--- config.mk ---
export PLATFORM = asap7
export DESIGN_NAME = carry_select_adder_pipe_flat
export DESIGN_NICKNAME = d
export VERILOG_FILES = /design/src/rtl/carry_select_adder_pipe_pkg.sv /design/src/rtl/carry_select_adder_pipe_if.sv /design/src/rtl/carry_select_adder_pipe_csel_block.sv /design/src/rtl/carry_select_adder_pipe.sv /design/src/flat_wrapper.sv
export SDC_FILE = /design/constraint.sdc
export NUM_CORES = 1
export LEC_CHECK = 0
export BUFFER_PORTS_ARGS = -buffer_cell BUFx2_ASAP7_75t_R
export CAP_MARGIN = 20
export CORE_MARGIN = 1
export CORE_UTILIZATION = 53
export CORNER = BC
export CTS_BUF_LIST = BUFx16f_ASAP7_75t_R
export DETAILED_ROUTE_END_ITERATION = 16
export HOLD_SLACK_MARGIN = 15.0
export PLACE_DENSITY = 0.79
export SKIP_LAST_GASP = 1
export SLEW_MARGIN = 15
export SYNTH_ARGS = -nofsm -noshare
export SYNTH_HDL_FRONTEND = slang
export SYNTH_SLANG_ARGS = --single-unit
--- constraint.sdc ---
# times in ps, capacitances in fF
create_clock -name clk -period 240 [get_ports clk]
set_clock_uncertainty 15 [all_clocks]
set_input_delay 12 -clock clk [delete_from_list [all_inputs] [get_ports clk]]
set_output_delay 12 -clock clk [all_outputs]
set_load 2 [all_outputs]
--- src/rtl/carry_select_adder_pipe_pkg.sv ---
// -----------------------------------------------------------------------------
// csa_pkg
// Shared helpers for the pipelined carry-select adder.
//   nblk(width, blk)   : number of carry-select blocks
//   cfg_ok(width, blk) : legal geometry (blk >= 1, width a non-zero multiple of blk)
// The per-block conditional-sum record (csa_blk_t) depends on BLK, so it is
// declared inside the top module where BLK is known.
// -----------------------------------------------------------------------------
package csa_pkg;

  function automatic int nblk(input int width, input int blk);
    return width / blk;
  endfunction

  function automatic bit cfg_ok(input int width, input int blk);
    return (blk >= 1) && (width >= blk) && ((width % blk) == 0);
  endfunction

endpackage

--- src/rtl/carry_select_adder_pipe_if.sv ---
// -----------------------------------------------------------------------------
// carry_select_adder_pipe_if
// Operand/result stream bundle for carry_select_adder_pipe.
//   master : the environment (drives operands and out_ready)
//   slave  : the adder (drives in_ready and results)
// Handshake: a beat moves on a rising edge where valid & ready are both 1.
// A producer holding valid keeps its payload stable until the beat moves;
// ready may depend combinationally on downstream ready, never on valid.
// Optional macro CSA_OVF_FLAG_EN adds the ovf result bit.
// -----------------------------------------------------------------------------
interface carry_select_adder_pipe_if #(
  parameter int WIDTH = 32
);
  logic             in_valid;
  logic             in_ready;
  logic [WIDTH-1:0] a;
  logic [WIDTH-1:0] b;
  logic             cin;
  logic             out_valid;
  logic             out_ready;
  logic [WIDTH-1:0] sum;
  logic             cout;
`ifdef CSA_OVF_FLAG_EN
  logic             ovf;
`endif

  modport master (
    output in_valid, a, b, cin, out_ready,
    input  in_ready, out_valid, sum, cout
`ifdef CSA_OVF_FLAG_EN
    , input ovf
`endif
  );

  modport slave (
    input  in_valid, a, b, cin, out_ready,
    output in_ready, out_valid, sum, cout
`ifdef CSA_OVF_FLAG_EN
    , output ovf
`endif
  );

endinterface

--- src/rtl/carry_select_adder_pipe_csel_block.sv ---
// -----------------------------------------------------------------------------
// csel_block
// One BLK-wide conditional-sum block: computes both candidate results for
// carry-in 0 and carry-in 1 at BLK+1 bits (no sign extension).
//   a_i, b_i : block operand slices
//   s0_o/c0_o: sum/carry assuming carry-in 0
//   s1_o/c1_o: sum/carry assuming carry-in 1
// -----------------------------------------------------------------------------
module csel_block #(
  parameter int BLK = 8
) (
  input  logic [BLK-1:0] a_i,
  input  logic [BLK-1:0] b_i,
  output logic [BLK-1:0] s0_o,
  output logic [BLK-1:0] s1_o,
  output logic           c0_o,
  output logic           c1_o
);
  logic [BLK:0] r0;
  logic [BLK:0] r1;

  assign r0 = {1'b0, a_i} + {1'b0, b_i};
  // a+b+1 never exceeds 2^(BLK+1)-1, so r0+1 cannot wrap.
  assign r1 = r0 + {{BLK{1'b0}}, 1'b1};

  assign {c0_o, s0_o} = r0;
  assign {c1_o, s1_o} = r1;
endmodule

--- src/rtl/carry_select_adder_pipe.sv ---
// -----------------------------------------------------------------------------
// carry_select_adder_pipe
// Two-stage pipelined carry-select adder with a valid/ready stream.
//   Stage 1: NBLK csel_block instances produce conditional sums; registered
//            together with cin.
//   Stage 2: carry-select mux chain picks each block's result; registers
//            sum/cout (and ovf when enabled).
// Ports:
//   clk    : rising-edge clock
//   rst_n  : synchronous active-low reset, flushes both stages
//   bus    : carry_select_adder_pipe_if.slave (a, b, cin in; sum, cout out)
// Parameters: WIDTH (multiple of BLK), BLK (bits per block).
// Optional macro CSA_OVF_FLAG_EN: adds registered signed-overflow flag ovf.
// -----------------------------------------------------------------------------
module carry_select_adder_pipe
  import csa_pkg::*;
#(
  parameter int WIDTH = 32,
  parameter int BLK   = 8
) (
  input logic                     clk,
  input logic                     rst_n,
  carry_select_adder_pipe_if.slave bus
);
  localparam int NBLK = nblk(WIDTH, BLK);

  if (!cfg_ok(WIDTH, BLK)) begin : g_cfg_err
    $error("carry_select_adder_pipe: WIDTH must be a non-zero multiple of BLK");
  end

  typedef struct packed {
    logic [BLK-1:0] s0;
    logic [BLK-1:0] s1;
    logic           c0;
    logic           c1;
  } csa_blk_t;

  // Pipeline control
  logic en1;
  logic en2;
  logic s1_v_q;
  logic s2_v_q;

  // Stage 1 datapath
  csa_blk_t blk_d [NBLK];
  csa_blk_t blk_q [NBLK];
  logic     cin_q;

  // Stage 2 datapath
  logic [NBLK:0]    sel;
  logic [WIDTH-1:0] sum_d;
  logic             cout_d;
  logic [WIDTH-1:0] sum_q;
  logic             cout_q;

  // A stage may load when it is empty or its content moves on this edge.
  assign en2 = !s2_v_q || bus.out_ready;
  assign en1 = !s1_v_q || en2;

  for (genvar k = 0; k < NBLK; k++) begin : g_blk
    logic [BLK-1:0] s0_w;
    logic [BLK-1:0] s1_w;
    logic           c0_w;
    logic           c1_w;

    csel_block #(.BLK(BLK)) u_csel (
      .a_i  (bus.a[k*BLK +: BLK]),
      .b_i  (bus.b[k*BLK +: BLK]),
      .s0_o (s0_w),
      .s1_o (s1_w),
      .c0_o (c0_w),
      .c1_o (c1_w)
    );

    assign blk_d[k] = '{s0: s0_w, s1: s1_w, c0: c0_w, c1: c1_w};
  end

  always_ff @(posedge clk) begin
    if (!rst_n) begin
      s1_v_q <= 1'b0;
      cin_q  <= 1'b0;
      for (int k = 0; k < NBLK; k++) blk_q[k] <= '0;
    end else if (en1) begin
      s1_v_q <= bus.in_valid;
      if (bus.in_valid) begin
        blk_q <= blk_d;
        cin_q <= bus.cin;
      end
    end
  end

  // Carry-select chain: each block's registered carry-in picks its candidate.
  always_comb begin
    sel    = '0;
    sum_d  = '0;
    sel[0] = cin_q;
    for (int k = 0; k < NBLK; k++) begin
      sum_d[k*BLK +: BLK] = sel[k] ? blk_q[k].s1 : blk_q[k].s0;
      sel[k+1]            = sel[k] ? blk_q[k].c1 : blk_q[k].c0;
    end
    cout_d = sel[NBLK];
  end

  always_ff @(posedge clk) begin
    if (!rst_n) begin
      s2_v_q <= 1'b0;
      sum_q  <= '0;
      cout_q <= 1'b0;
    end else if (en2) begin
      s2_v_q <= s1_v_q;
      if (s1_v_q) begin
        sum_q  <= sum_d;
        cout_q <= cout_d;
      end
    end
  end

`ifdef CSA_OVF_FLAG_EN
  // Carry into the MSB is a^b^sum at that bit, so (cin_msb ^ cout) reduces
  // to: operands share a sign and the selected sum's sign differs from it.
  logic a_msb_q;
  logic b_msb_q;
  logic ovf_d;
  logic ovf_q;

  always_ff @(posedge clk) begin
    if (!rst_n) begin
      a_msb_q <= 1'b0;
      b_msb_q <= 1'b0;
    end else if (en1 && bus.in_valid) begin
      a_msb_q <= bus.a[WIDTH-1];
      b_msb_q <= bus.b[WIDTH-1];
    end
  end

  assign ovf_d = (a_msb_q == b_msb_q) && (sum_d[WIDTH-1] != a_msb_q);

  always_ff @(posedge clk) begin
    if (!rst_n) begin
      ovf_q <= 1'b0;
    end else if (en2 && s1_v_q) begin
      ovf_q <= ovf_d;
    end
  end

  assign bus.ovf = ovf_q;
`endif

  assign bus.in_ready  = en1;
  assign bus.out_valid = s2_v_q;
  assign bus.sum       = sum_q;
  assign bus.cout      = cout_q;
endmodule
--- src/flat_wrapper.sv ---
// flat-port wrapper written by rule: the top's interface ports become plain ports
module carry_select_adder_pipe_flat import csa_pkg::*;
#(
  parameter int WIDTH = 32,
  parameter int BLK   = 8
)
  (clk, rst_n, bus_in_valid, bus_a, bus_b, bus_cin, bus_out_ready, bus_in_ready, bus_out_valid, bus_sum, bus_cout);
  carry_select_adder_pipe_if #(.WIDTH(WIDTH)) bus_i ();
  input logic clk;
  input logic rst_n;
  input wire logic [$bits(bus_i.in_valid)-1:0] bus_in_valid;
  input wire logic [$bits(bus_i.a)-1:0] bus_a;
  input wire logic [$bits(bus_i.b)-1:0] bus_b;
  input wire logic [$bits(bus_i.cin)-1:0] bus_cin;
  input wire logic [$bits(bus_i.out_ready)-1:0] bus_out_ready;
  output wire logic [$bits(bus_i.in_ready)-1:0] bus_in_ready;
  output wire logic [$bits(bus_i.out_valid)-1:0] bus_out_valid;
  output wire logic [$bits(bus_i.sum)-1:0] bus_sum;
  output wire logic [$bits(bus_i.cout)-1:0] bus_cout;
  assign bus_i.in_valid = bus_in_valid;
  assign bus_i.a = bus_a;
  assign bus_i.b = bus_b;
  assign bus_i.cin = bus_cin;
  assign bus_i.out_ready = bus_out_ready;
  assign bus_in_ready = bus_i.in_ready;
  assign bus_out_valid = bus_i.out_valid;
  assign bus_sum = bus_i.sum;
  assign bus_cout = bus_i.cout;
  carry_select_adder_pipe #(.WIDTH(WIDTH), .BLK(BLK)) u_core (.clk(clk), .rst_n(rst_n), .bus(bus_i));
endmodule
Yosys cells after proc, flatten, opt, wreduce, memory -nomap -nowiden
Cells that the tools add are included.
Word-level totals
  word-level logic and storage cells: 43
  output and inout port bits: 35
  bits of input ports: 69
  register bits after elaboration: 108
Operators by class
  muxes and demuxes: 8
  add/sub/neg operators: 8
  reductions and logical operators: 6
Operators with widths (number)
  $add 8x8->9: 4
  $add 9x1->9 const B: 4
  $mux 8: 4
  $mux 1: 4
  $reduce_and 2->1: 2
  $logic_not 1->1: 2
  $logic_or 1x1->1: 2

Depth between registers and ports, before layout
Gate-level depths: netlist of run 1.
  depth after elaboration: 4
  gate-level depth with buffers: 9
  mapped depth without buffers: 9

By module
From an unflattened synthesis of run 1, not the netlist that was laid out.
Unflattened totals
  cell total of the unflattened synthesis: 712
  area total of the unflattened synthesis: 95.047 µm²
By module, submodules not included
  carry_select_adder_pipe: cells an instance 496, times used 1, area each 67.112 µm², seq. area each 31.493 µm²
  csel_block: cells an instance 54, times used 4, area each 6.984 µm², seq. area each 0.000 µm²

Worst setup path before layout of run 1
OpenSTA, ideal clock, no wires.
  kind: input to register
  start: input bus_a[9]
  end: register u_core.blk_q[45] (netlist name)
  slack: 3.9 ps
  cell stages on the path: 9
  data arrival time: 205.9 ps
  data required time: 209.8 ps
  path buffers: 0
  setup time: 15.2 ps
  cells stage by stage: INVx1 FAx1 XNOR2x2 XNOR2x2 AND2x2 AND3x1 AND3x1 XOR2x2 OA211x2
Between the ends
  longest elaborated chain between the ends: 2
RTL lines
  start, declared: line flat_wrapper.sv:12  | input wire logic [$bits(bus_i.a)-1:0] bus_a;
  $add 8x8->9: line carry_select_adder_pipe_csel_block.sv:22  | assign r0 = {1'b0, a_i} + {1'b0, b_i};
  $add 9x1->9: line carry_select_adder_pipe_csel_block.sv:24  | assign r1 = r0 + {{BLK{1'b0}}, 1'b1};
  end signal, assigned: line carry_select_adder_pipe.sv:86  | blk_q <= blk_d;
  end, declared: line carry_select_adder_pipe.sv:46  | csa_blk_t blk_q [NBLK];
Every way passes these cells.
A chain may end at the register's enable or synchronous reset.

Final worst setup path of run 1
  start: register u_core.s2_v_q (netlist: u_core.bus.out_valid)
  end: register u_core.blk_q[36] (netlist name)
Between the ends
  longest elaborated chain between the ends: 4
RTL lines
  start, declared: line carry_select_adder_pipe.sv:42  | logic s2_v_q;
  start signal, assigned: line carry_select_adder_pipe.sv:110  | s2_v_q <= s1_v_q;
  $logic_not 1->1: line carry_select_adder_pipe.sv:57  | assign en2 = !s2_v_q || bus.out_ready;
  $logic_or 1x1->1: line carry_select_adder_pipe.sv:57
  $logic_or 1x1->1: line carry_select_adder_pipe.sv:58  | assign en1 = !s1_v_q || en2;
  $reduce_and 2->1 (no source line)
Every way passes these cells.

==> results.cfg, run 1 <==
[critical_path]
critical_path_class = reg -> reg
crit_path_end_kind = flip-flop
critPathLaunchType = flip-flop
worstPathArrival_ps = 246
critPathMaxFanout = 19
crit_required_ps = 258

[routing]
ant_nets = 0
vias = 6991
viasPerCell = 6.76
routedWlPerCell_um = 1.61
drt-pass1-iter-count = 3
totalWireLength_mm = 1.67
drtIter0Drc = 140
drc = 0

[grt]
grt-ovfl-total = 0
grt_usage = 0.0847
grtUsagem2 = 0.198
grt_pass1_vias = 6647
grt_pass1_wl_mm = 2.84
m3_usage = 0.165
grt_max_degree = 51
grt-busiest-layer = M2
use_m4 = 0.0230

[floorplan]
die_y_um = 15.7
dieArea_um2 = 245
rows = 50
dieWidth_um = 15.7
num_io_pins = 104
start_util = 0.538
core_um2 = 184

[clock_network]
clk_latency_ps = 38
cts_buffers = 9
ctsResizeCount = 0
cts_root_buf = BUFx16f
cts_tree = built
cts.clk_slew.worst_paths_ps = 11
clock_sinks = 108
cts_buffer_depth = 2
htree_levels = 3

[timing]
timing.final.crit_share = 0.953
min_period_ps = 229
tightest_slew_ps = 87.0
rsz0062_at_grt = no
clock.fmax_ghz = 4.37
layout_setup_ws_ps = 11.2
slew_headroom = 0.728
setup_viol = 0
slew_violations = 0
finalHoldViolCount = 0

[synth]
synth_seq_cells = 108
synth_area_leaders = DFFHQNx1 (32%), OA211x2 (12%), NAND2x1 (7.9%), XNOR2x2 (6.8%), AO21x1 (5.0%)
synth_warnings = 1
synth.most_common_cell = DFFHQNx1
synth_cell_type_count = 31
synth_top_area_cell = DFFHQNx1
avgSynthCellArea_um2 = 0.129
yosysSeqAreaShare = 0.319
ys_top_cells_by_count = DFFHQNx1 (108), OA211x2 (100), NAND2x1 (89), INVx1 (65), AO21x1 (57)
ys.flop_type = DFFHQNx1
syn_inst = 766
synth_top_cell_area_share = 0.319
synthArstFlopShare = 0
synth_fp_nets = 839
synth.cell_area_um2 = 98.8

[status]
outcome = finished clean

[power_and_ir_drop]
p_per_area_nw_per_um2 = 18600
leakage_nw = 79.2
peakVddDrop_mv = 7.26

[place]
pre_cts_slack_ps = -4.21
io_buffers = 103
dp_hpwl_mm = 1.24
routabilityCongestion = 0.529

[job]
max-cap-violations = 0

[finish]
nNetsFinal = 1002
drive_gt1_frac = 0.511
syn_to_final_growth_pct = 19.8
postLayoutCoreUtil = 0.644
diodes = 0

[worst_hold_path]
holdCritPathClass = in -> reg
[path summary, 6_finish.rpt]
path,endpoint,slack [ps],cells past startpoint,startpoint
max,u_core.blk_q[36]$_SDFFE_PN0P_,11,7,u_core.bus.out_valid$_SDFFE_PN0P_
max reg2reg,u_core.blk_q[36]$_SDFFE_PN0P_,11,7,u_core.bus.out_valid$_SDFFE_PN0P_
min reg2reg,u_core.blk_q[44]$_SDFFE_PN0P_,31,2,u_core.blk_q[44]$_SDFFE_PN0P_
min,u_core.blk_q[62]$_SDFFE_PN0P_,15,4,bus_in_valid
[metrics by stage]
stage	hold slack, ps	total power [mW]	setup TNS (ps)	instance area (um2)	instances
floorplan	7.90	1.36	0	98.8	766
global placement	20.0	1.50	-3.06	112	982
detailed placement	20.1	1.50	-9.16	112	982
CTS	15.1	2.21	0	118	1033
global route	15.2	2.25	0	118	1034
finish	15.4	2.20	0	118	1034
[layout by cell type, fill, tap and decap left out, types with 2 or more instances in the layout]
cell,n
AO22x1,9
BUFx16f,11
NOR2x1,30
AO21x1,57
AO31x2,3
AO221x1,10
INVx1,66
DFFHQNx1,108
OA21x2,14
INVx2,2
OAI21x1,24
OR4x1,4
AND4x1,7
BUFx3,48
OR3x1,3
AND3x1,22
BUFx2,139
AOI21x1,16
NAND3x1,6
OA211x2,100
OR2x2,38
XOR2x2,31
MAJx2,10
NAND2x2,2
BUFx24,2
NAND2x1,88
OA22x2,3
AND2x2,25
XNOR2x2,42
BUFx6f,4
FAx1,4
[kinds of logic after synthesis]
group,after synthesis,share of synthesized area
compound gates,239,0.273
simple gates,225,0.206
flops,108,0.319
buf+inv,106,0.0605
xor+xnor,74,0.120
fa+ha+maj,14,0.0215
[cell type report]
type / count / area, um2
clock buffer: 11 / 3.53
fill: 990 / 65.4
inverter: 65 / 2.84
timing repair buffer: 193 / 15.8
clock inverter: 5 / 0.350
multi-input combinational: 552 / 61.4
tap: 100 / 2.92
sequential: 108 / 31.5
[state kept, by name (all words and copies together) (netlist names)]
name,cells
u_core.bus.sum,32
u_core.bus.cout,1
u_core.blk_q,72
u_core.cin_q,1
u_core.bus.out_valid,1
u_core.s1_v_q,1
[power breakdown]
group	switching (mW)	total, mW	internal [mW]
Combinational	0.297	0.690	0.393
Sequential	0.0448	0.811	0.766
Clock	0.273	0.698	0.425
Total	0.614	2.20	1.58
[repair_timing]
item                      4_1_cts  5_1_grt
setup buffers                   0        0
hold buffers                   35        1
hold endpoints to repair       26        1
[worst max-delay path: stages, from the launching register on]
cell and delay (ps):
DFFHQNx1 43, OR3x1 36, AND2x2 27, BUFx6f 22, OA211x2 31, AO21x1 17, OA21x2 16, BUFx2 13
[routing by layer]
metal | part of all wire | up-vias | wire (um)
M7 | 0 | - | 0
M6 | 0 | 0 | 0
M5 | 0.036 | 0 | 60
M4 | 0.069 | 63 | 115
M3 | 0.48 | 248 | 793
M2 | 0.42 | 3728 | 696
M1 | - | 2952 | -
Power figures use the tool's default switching activity.
==> inputs of run 2 (changes only) <==
==> constraint.sdc (replaced) <==
# times in ps, capacitances in fF
create_clock -name clk -period 240 [get_ports clk]
set_clock_uncertainty 15 [all_clocks]
set_input_delay 24 -clock clk [delete_from_list [all_inputs] [get_ports clk]]
set_output_delay 24 -clock clk [all_outputs]
set_load 2 [all_outputs]
==> run 2 against run 1 <==
  * Critical path depth unchanged
  * Core utilization is 0.48 points lower
  * Clock power shrank 5.2%
  * Setup slack better by 3.0 ps
==> results.cfg, run 2 (synthesized netlist as in run 1, its figures left out) <==
[critical_path]
path_cells = NAND2x2 > OA211x2 > AO21x1 > AO21x1 > OR2x2 > OAI21x1 > OA211x2
crit_required_ps = 254
critPathSlowestCell = DFFHQNx1
r2r_cells = 7
crit_path_end_kind = flip-flop
r2r_end = u_core.bus.sum[31]$_SDFFE_PN0P_
critical_path_class = reg -> reg
worstPathArrival_ps = 239
critPathLaunchType = flip-flop
r2r-start = u_core.cin_q$_SDFFE_PN0P_
critPathMaxFanout = 8
startpoint = u_core.cin_q$_SDFFE_PN0P_
timing.critical_path.to = u_core.bus.sum[31]$_SDFFE_PN0P_
reg2reg_slack_ps = 14
critPathMaxStageDelay_ps = 54

[place]
routabilityCongestion = 0.540
io_buffers = 103
numPlacedInstances = 994
dp_hpwl_mm = 1.25

[finish]
ff_latch_area_um2 = 31.5
mostFrequentLayoutCells = BUFx2 (116), DFFHQNx1 (108), OA211x2 (100)
final_cells = 1023
layout_commonest_cell = BUFx2
fillerInstances = 980
nNetsFinal = 991
multi_input_area_um2 = 61.6
drive_gt1_frac = 0.509
syn_to_final_growth_pct = 18.9
largest_register_ffs = 72
top_register = u_core.blk_q
postLayoutCoreUtil = 0.639
diodes = 0

[grt]
grt_usage = 0.0832
grt_max_degree = 38
m3_usage = 0.172
grt_pass1_vias = 6573
grt_pass1_wl_mm = 2.77
grt-busiest-layer = M2
use_m4 = 0.0227
grt-ovfl-total = 0
grtUsagem2 = 0.178

[clock_network]
cts_buffers = 9
cts_root_buf = BUFx16f
htree_levels = 3
holdBufCountCts = 13
cts_setup_buffers = 0
clk_latency_ps = 38
clock_sinks = 108
cts_buffer_depth = 2
cts_tree = built
cts.clk_slew.worst_paths_ps = 10
ctsResizeCount = 0

[floorplan]
dieWidth_um = 15.7
die_y_um = 15.7
core_um2 = 184
rows = 50
num_io_pins = 104
start_util = 0.538
dieArea_um2 = 245

[routing]
ant_nets = 0
routedWlPerCell_um = 1.58
drtIter0Drc = 211
viasPerCell = 6.73
drc = 0
totalWireLength_mm = 1.62
drt-pass1-iter-count = 4
vias = 6881

[power_and_ir_drop]
leakage_nw = 78.3
p_per_area_nw_per_um2 = 18400
peakVddDrop_mv = 6.89

[timing]
setup_tns_ps = 0
slew_violations = 0
timing.final.crit_share = 0.941
finalHoldViolCount = 0
tightest_slew_ps = 94.5
slew_headroom = 0.705
min_period_ps = 226
clock.fmax_ghz = 4.43
holdWs_ps = 16.4
rsz0062_at_grt = no
setup_viol = 0

[status]
outcome = finished clean

[worst_hold_path]
holdCritPathClass = in -> reg

[job]
max-cap-violations = 0
==> run 2: metrics by stage <==
step | cell area (um2) | worst slack (ps) | power [mW]
6_report | 117 | 14.2 | 2.16
5_1_grt | 117 | 8.61 | 2.22
4_1_cts | 117 | 14.3 | 2.17
3_5_place_dp | 113 | -14.3 | 1.52
3_3_place_gp | 113 | -9.92 | 1.51
2_1_floorplan | 99.0 | -0.479 | 1.36
==> run 2: layout make-up <==
cell class	count	share of cell area
Inverter	65	0.0242
Timing Repair Buffer	182	0.125
Multi-Input combinational cell	552	0.525
Sequential cell	108	0.268
Clock inverter	6	0.00546
Tap cell	100	0.0248
Clock buffer	10	0.0273
==> run 2: critical path: cells and delay by family (launching register included) <==
kind	cells	cell delay [ps]
compound gates	5	108
flops	1	54
simple gates	2	37
==> run 2: worst min path at each step <==
stage                                              from                                 to  slack (ps)  depth (start not counted)
after CTS                                         rst_n  u_core.bus.out_valid$_SDFFE_PN0P_          15                          2
after floorplan                           bus_out_ready  u_core.bus.out_valid$_SDFFE_PN0P_          20                          2
after global routing                              rst_n  u_core.bus.out_valid$_SDFFE_PN0P_          19                          2
final                                             rst_n  u_core.bus.out_valid$_SDFFE_PN0P_          16                          2
after global placement    u_core.blk_q[44]$_SDFFE_PN0P_      u_core.blk_q[44]$_SDFFE_PN0P_          30                          2
after detailed placement  u_core.blk_q[44]$_SDFFE_PN0P_      u_core.blk_q[44]$_SDFFE_PN0P_          31                          2
==> run 2: layer usage <==
| metal | up-vias | wire [um] |
|---|---|---|
| M1 | 2930 | - |
| M2 | 3624 | 638 |
| M3 | 262 | 801 |
| M4 | 65 | 106 |
| M5 | 0 | 72 |
| M6 | 0 | 0 |
| M7 | - | 0 |
==> run 2: where the power goes <==
| group | total [mW] | switching, mW | internal (mW) | leakage (nW) |
|---|---|---|---|---|
| clock network | 0.662 | 0.272 | 0.390 | 3.55 |
| registers | 0.811 | 0.0448 | 0.767 | 17.4 |
| logic | 0.691 | 0.296 | 0.394 | 57.4 |
| total | 2.16 | 0.613 | 1.55 | 78.3 |
==> inputs of run 3 (changes only) <==
BUFFER_PORTS_ARGS = -buffer_cell BUFx4_ASAP7_75t_R   (was -buffer_cell BUFx2_ASAP7_75t_R)
==> run 3 against run 2 <==
  * Setup slack lost 0.83 ps
  * Total power grew 0.93%
  * Clock power shrank 2%
  * Critical endpoint is now u_core.blk_q[18]$_SDFFE_PN0P_
  * Wire length grew 6.7%
  * Maximum frequency shrank 0.36%
  * Final area grew 2.8%
  * Largest power group unchanged
==> results.cfg, run 3 (synthesized netlist as in run 1, its figures left out) <==
[timing]
rsz0062_at_grt = no
setup_viol = 0
tightest_slew_ps = 104
slew_violations = 0
min_period_ps = 227
clock.fmax_ghz = 4.41
slew_headroom = 0.674
finalHoldViolCount = 0
timing.final.crit_share = 0.944

[floorplan]
start_util = 0.538
core_um2 = 184
dieWidth_um = 15.7
dieArea_um2 = 245
die_y_um = 15.7
rows = 50
num_io_pins = 104

[worst_hold_path]
min_path_cells = 2
holdCritPathClass = in -> reg

[finish]
final_cells = 1028
nNetsFinal = 996
layout_commonest_cell = DFFHQNx1
mostFrequentLayoutCells = DFFHQNx1 (108), BUFx4 (103), OA211x2 (100)
top_register = u_core.blk_q
fillerInstances = 960
largest_register_ffs = 72
diodes = 0
drive_gt1_frac = 0.510
syn_to_final_growth_pct = 22.2

[power_and_ir_drop]
p_sw_frac = 0.279
power_frac_comb = 0.330
seq_power_share = 0.372
clkPwrFrac = 0.298
p_per_area_nw_per_um2 = 18100
peakVddDrop_mv = 8.28
finalPower_mw = 2.18
power.internal_mw = 1.57
leakage_nw = 82.2
p_switching_mw = 0.609

[place]
numPlacedInstances = 1002
routabilityCongestion = 0.556
io_buffers = 103
dp_hpwl_mm = 1.38

[critical_path]
critPathLaunchType = flip-flop
r2r_cells = 6
crit_required_ps = 257
reg2reg_slack_ps = 13
critical_path_class = reg -> reg
critPathMaxFanout = 11
worstPathArrival_ps = 244
crit_path_end_kind = flip-flop

[routing]
drt-pass1-iter-count = 4
drtIter0Drc = 152
totalWireLength_mm = 1.73
drc = 0
viasPerCell = 6.76
vias = 6953
routedWlPerCell_um = 1.68
ant_nets = 0

[grt]
grt_pass1_vias = 6986
grt_max_degree = 54
grt_pass1_wl_mm = 2.96
grt_usage = 0.0884
grt-ovfl-total = 0

[clock_network]
cts_tree = built
cts.clk_slew.worst_paths_ps = 11
clock_sinks = 108
htree_levels = 3
cts_buffers = 9
cts_buffer_depth = 2
clk_latency_ps = 38
cts_setup_buffers = 0
cts_root_buf = BUFx16f

[job]
max-cap-violations = 0

[status]
outcome = finished clean
[run 3: path summary, 6_finish.rpt]
kind,start,end
max,u_core.bus.out_valid$_SDFFE_PN0P_,u_core.blk_q[18]$_SDFFE_PN0P_
min,rst_n,u_core.blk_q[25]$_SDFFE_PN0P_
max reg2reg,u_core.bus.out_valid$_SDFFE_PN0P_,u_core.blk_q[18]$_SDFFE_PN0P_
min reg2reg,u_core.blk_q[44]$_SDFFE_PN0P_,u_core.blk_q[44]$_SDFFE_PN0P_
[run 3: critical path: stages, from the launching register on]
cell      delay (ps)
DFFHQNx1          43
OR3x1             39
AND2x4            27
OA211x2           30
OA211x2           25
OR3x1             22
OA21x2            17
[run 3: metrics by stage]
step / TNS [ps] / cell area, um2 / utilization / hold WS [ps] / setup slack [ps]
floorplan: -0.479 / 99.0 / - / 19.9 / -0.479
global placement: -120 / 116 / 0.633 / 29.8 / -14.3
detailed placement: -175 / 116 / 0.633 / 30.1 / -18.8
finish: 0 / 121 / 0.657 / 14.9 / 13.4
CTS: 0 / 121 / 0.657 / 17.4 / 6.64
global route: 0 / 121 / 0.657 / 17.9 / 7.21
[run 3: layout make-up]
cell class / instances / area [um2] / share of cell area
multi-input cells: 552 / 61.7 / 0.511
flip-flops and latches: 108 / 31.5 / 0.261
repair buffers: 187 / 18.2 / 0.151
clock buffers: 10 / 3.21 / 0.0266
well taps: 100 / 2.92 / 0.0242
inverters: 65 / 2.84 / 0.0236
clock inverters: 6 / 0.350 / 0.00290
[run 3: power by group through the flow]
stage	logic (mW)	registers, mW	clock network [mW]
2_1_floorplan	0.537	0.825	0
3_3_place_gp	0.708	0.829	0
3_5_place_dp	0.719	0.830	0
4_1_cts	0.724	0.814	0.652
5_1_grt	0.752	0.815	0.673
6_report	0.721	0.812	0.650
[run 3: repair_timing]
action                                 CTS  global route
hold buffers                            10             0
endpoints found under the hold margin    4             0
setup endpoints to repair                0             1
gates resized for setup                  0             1
[run 3: metal layers]
layer | up-vias | global-route usage | part of all wire | wire length [um]
M5 | 0 | 0.0315 | 0.042 | 72
M7 | - | 0 | 0 | 0
M4 | 61 | 0.0182 | 0.056 | 97
M1 | 2941 | - | - | -
M2 | 3715 | 0.182 | 0.37 | 633
M3 | 236 | 0.194 | 0.53 | 922
M6 | 0 | 0 | 0 | 0
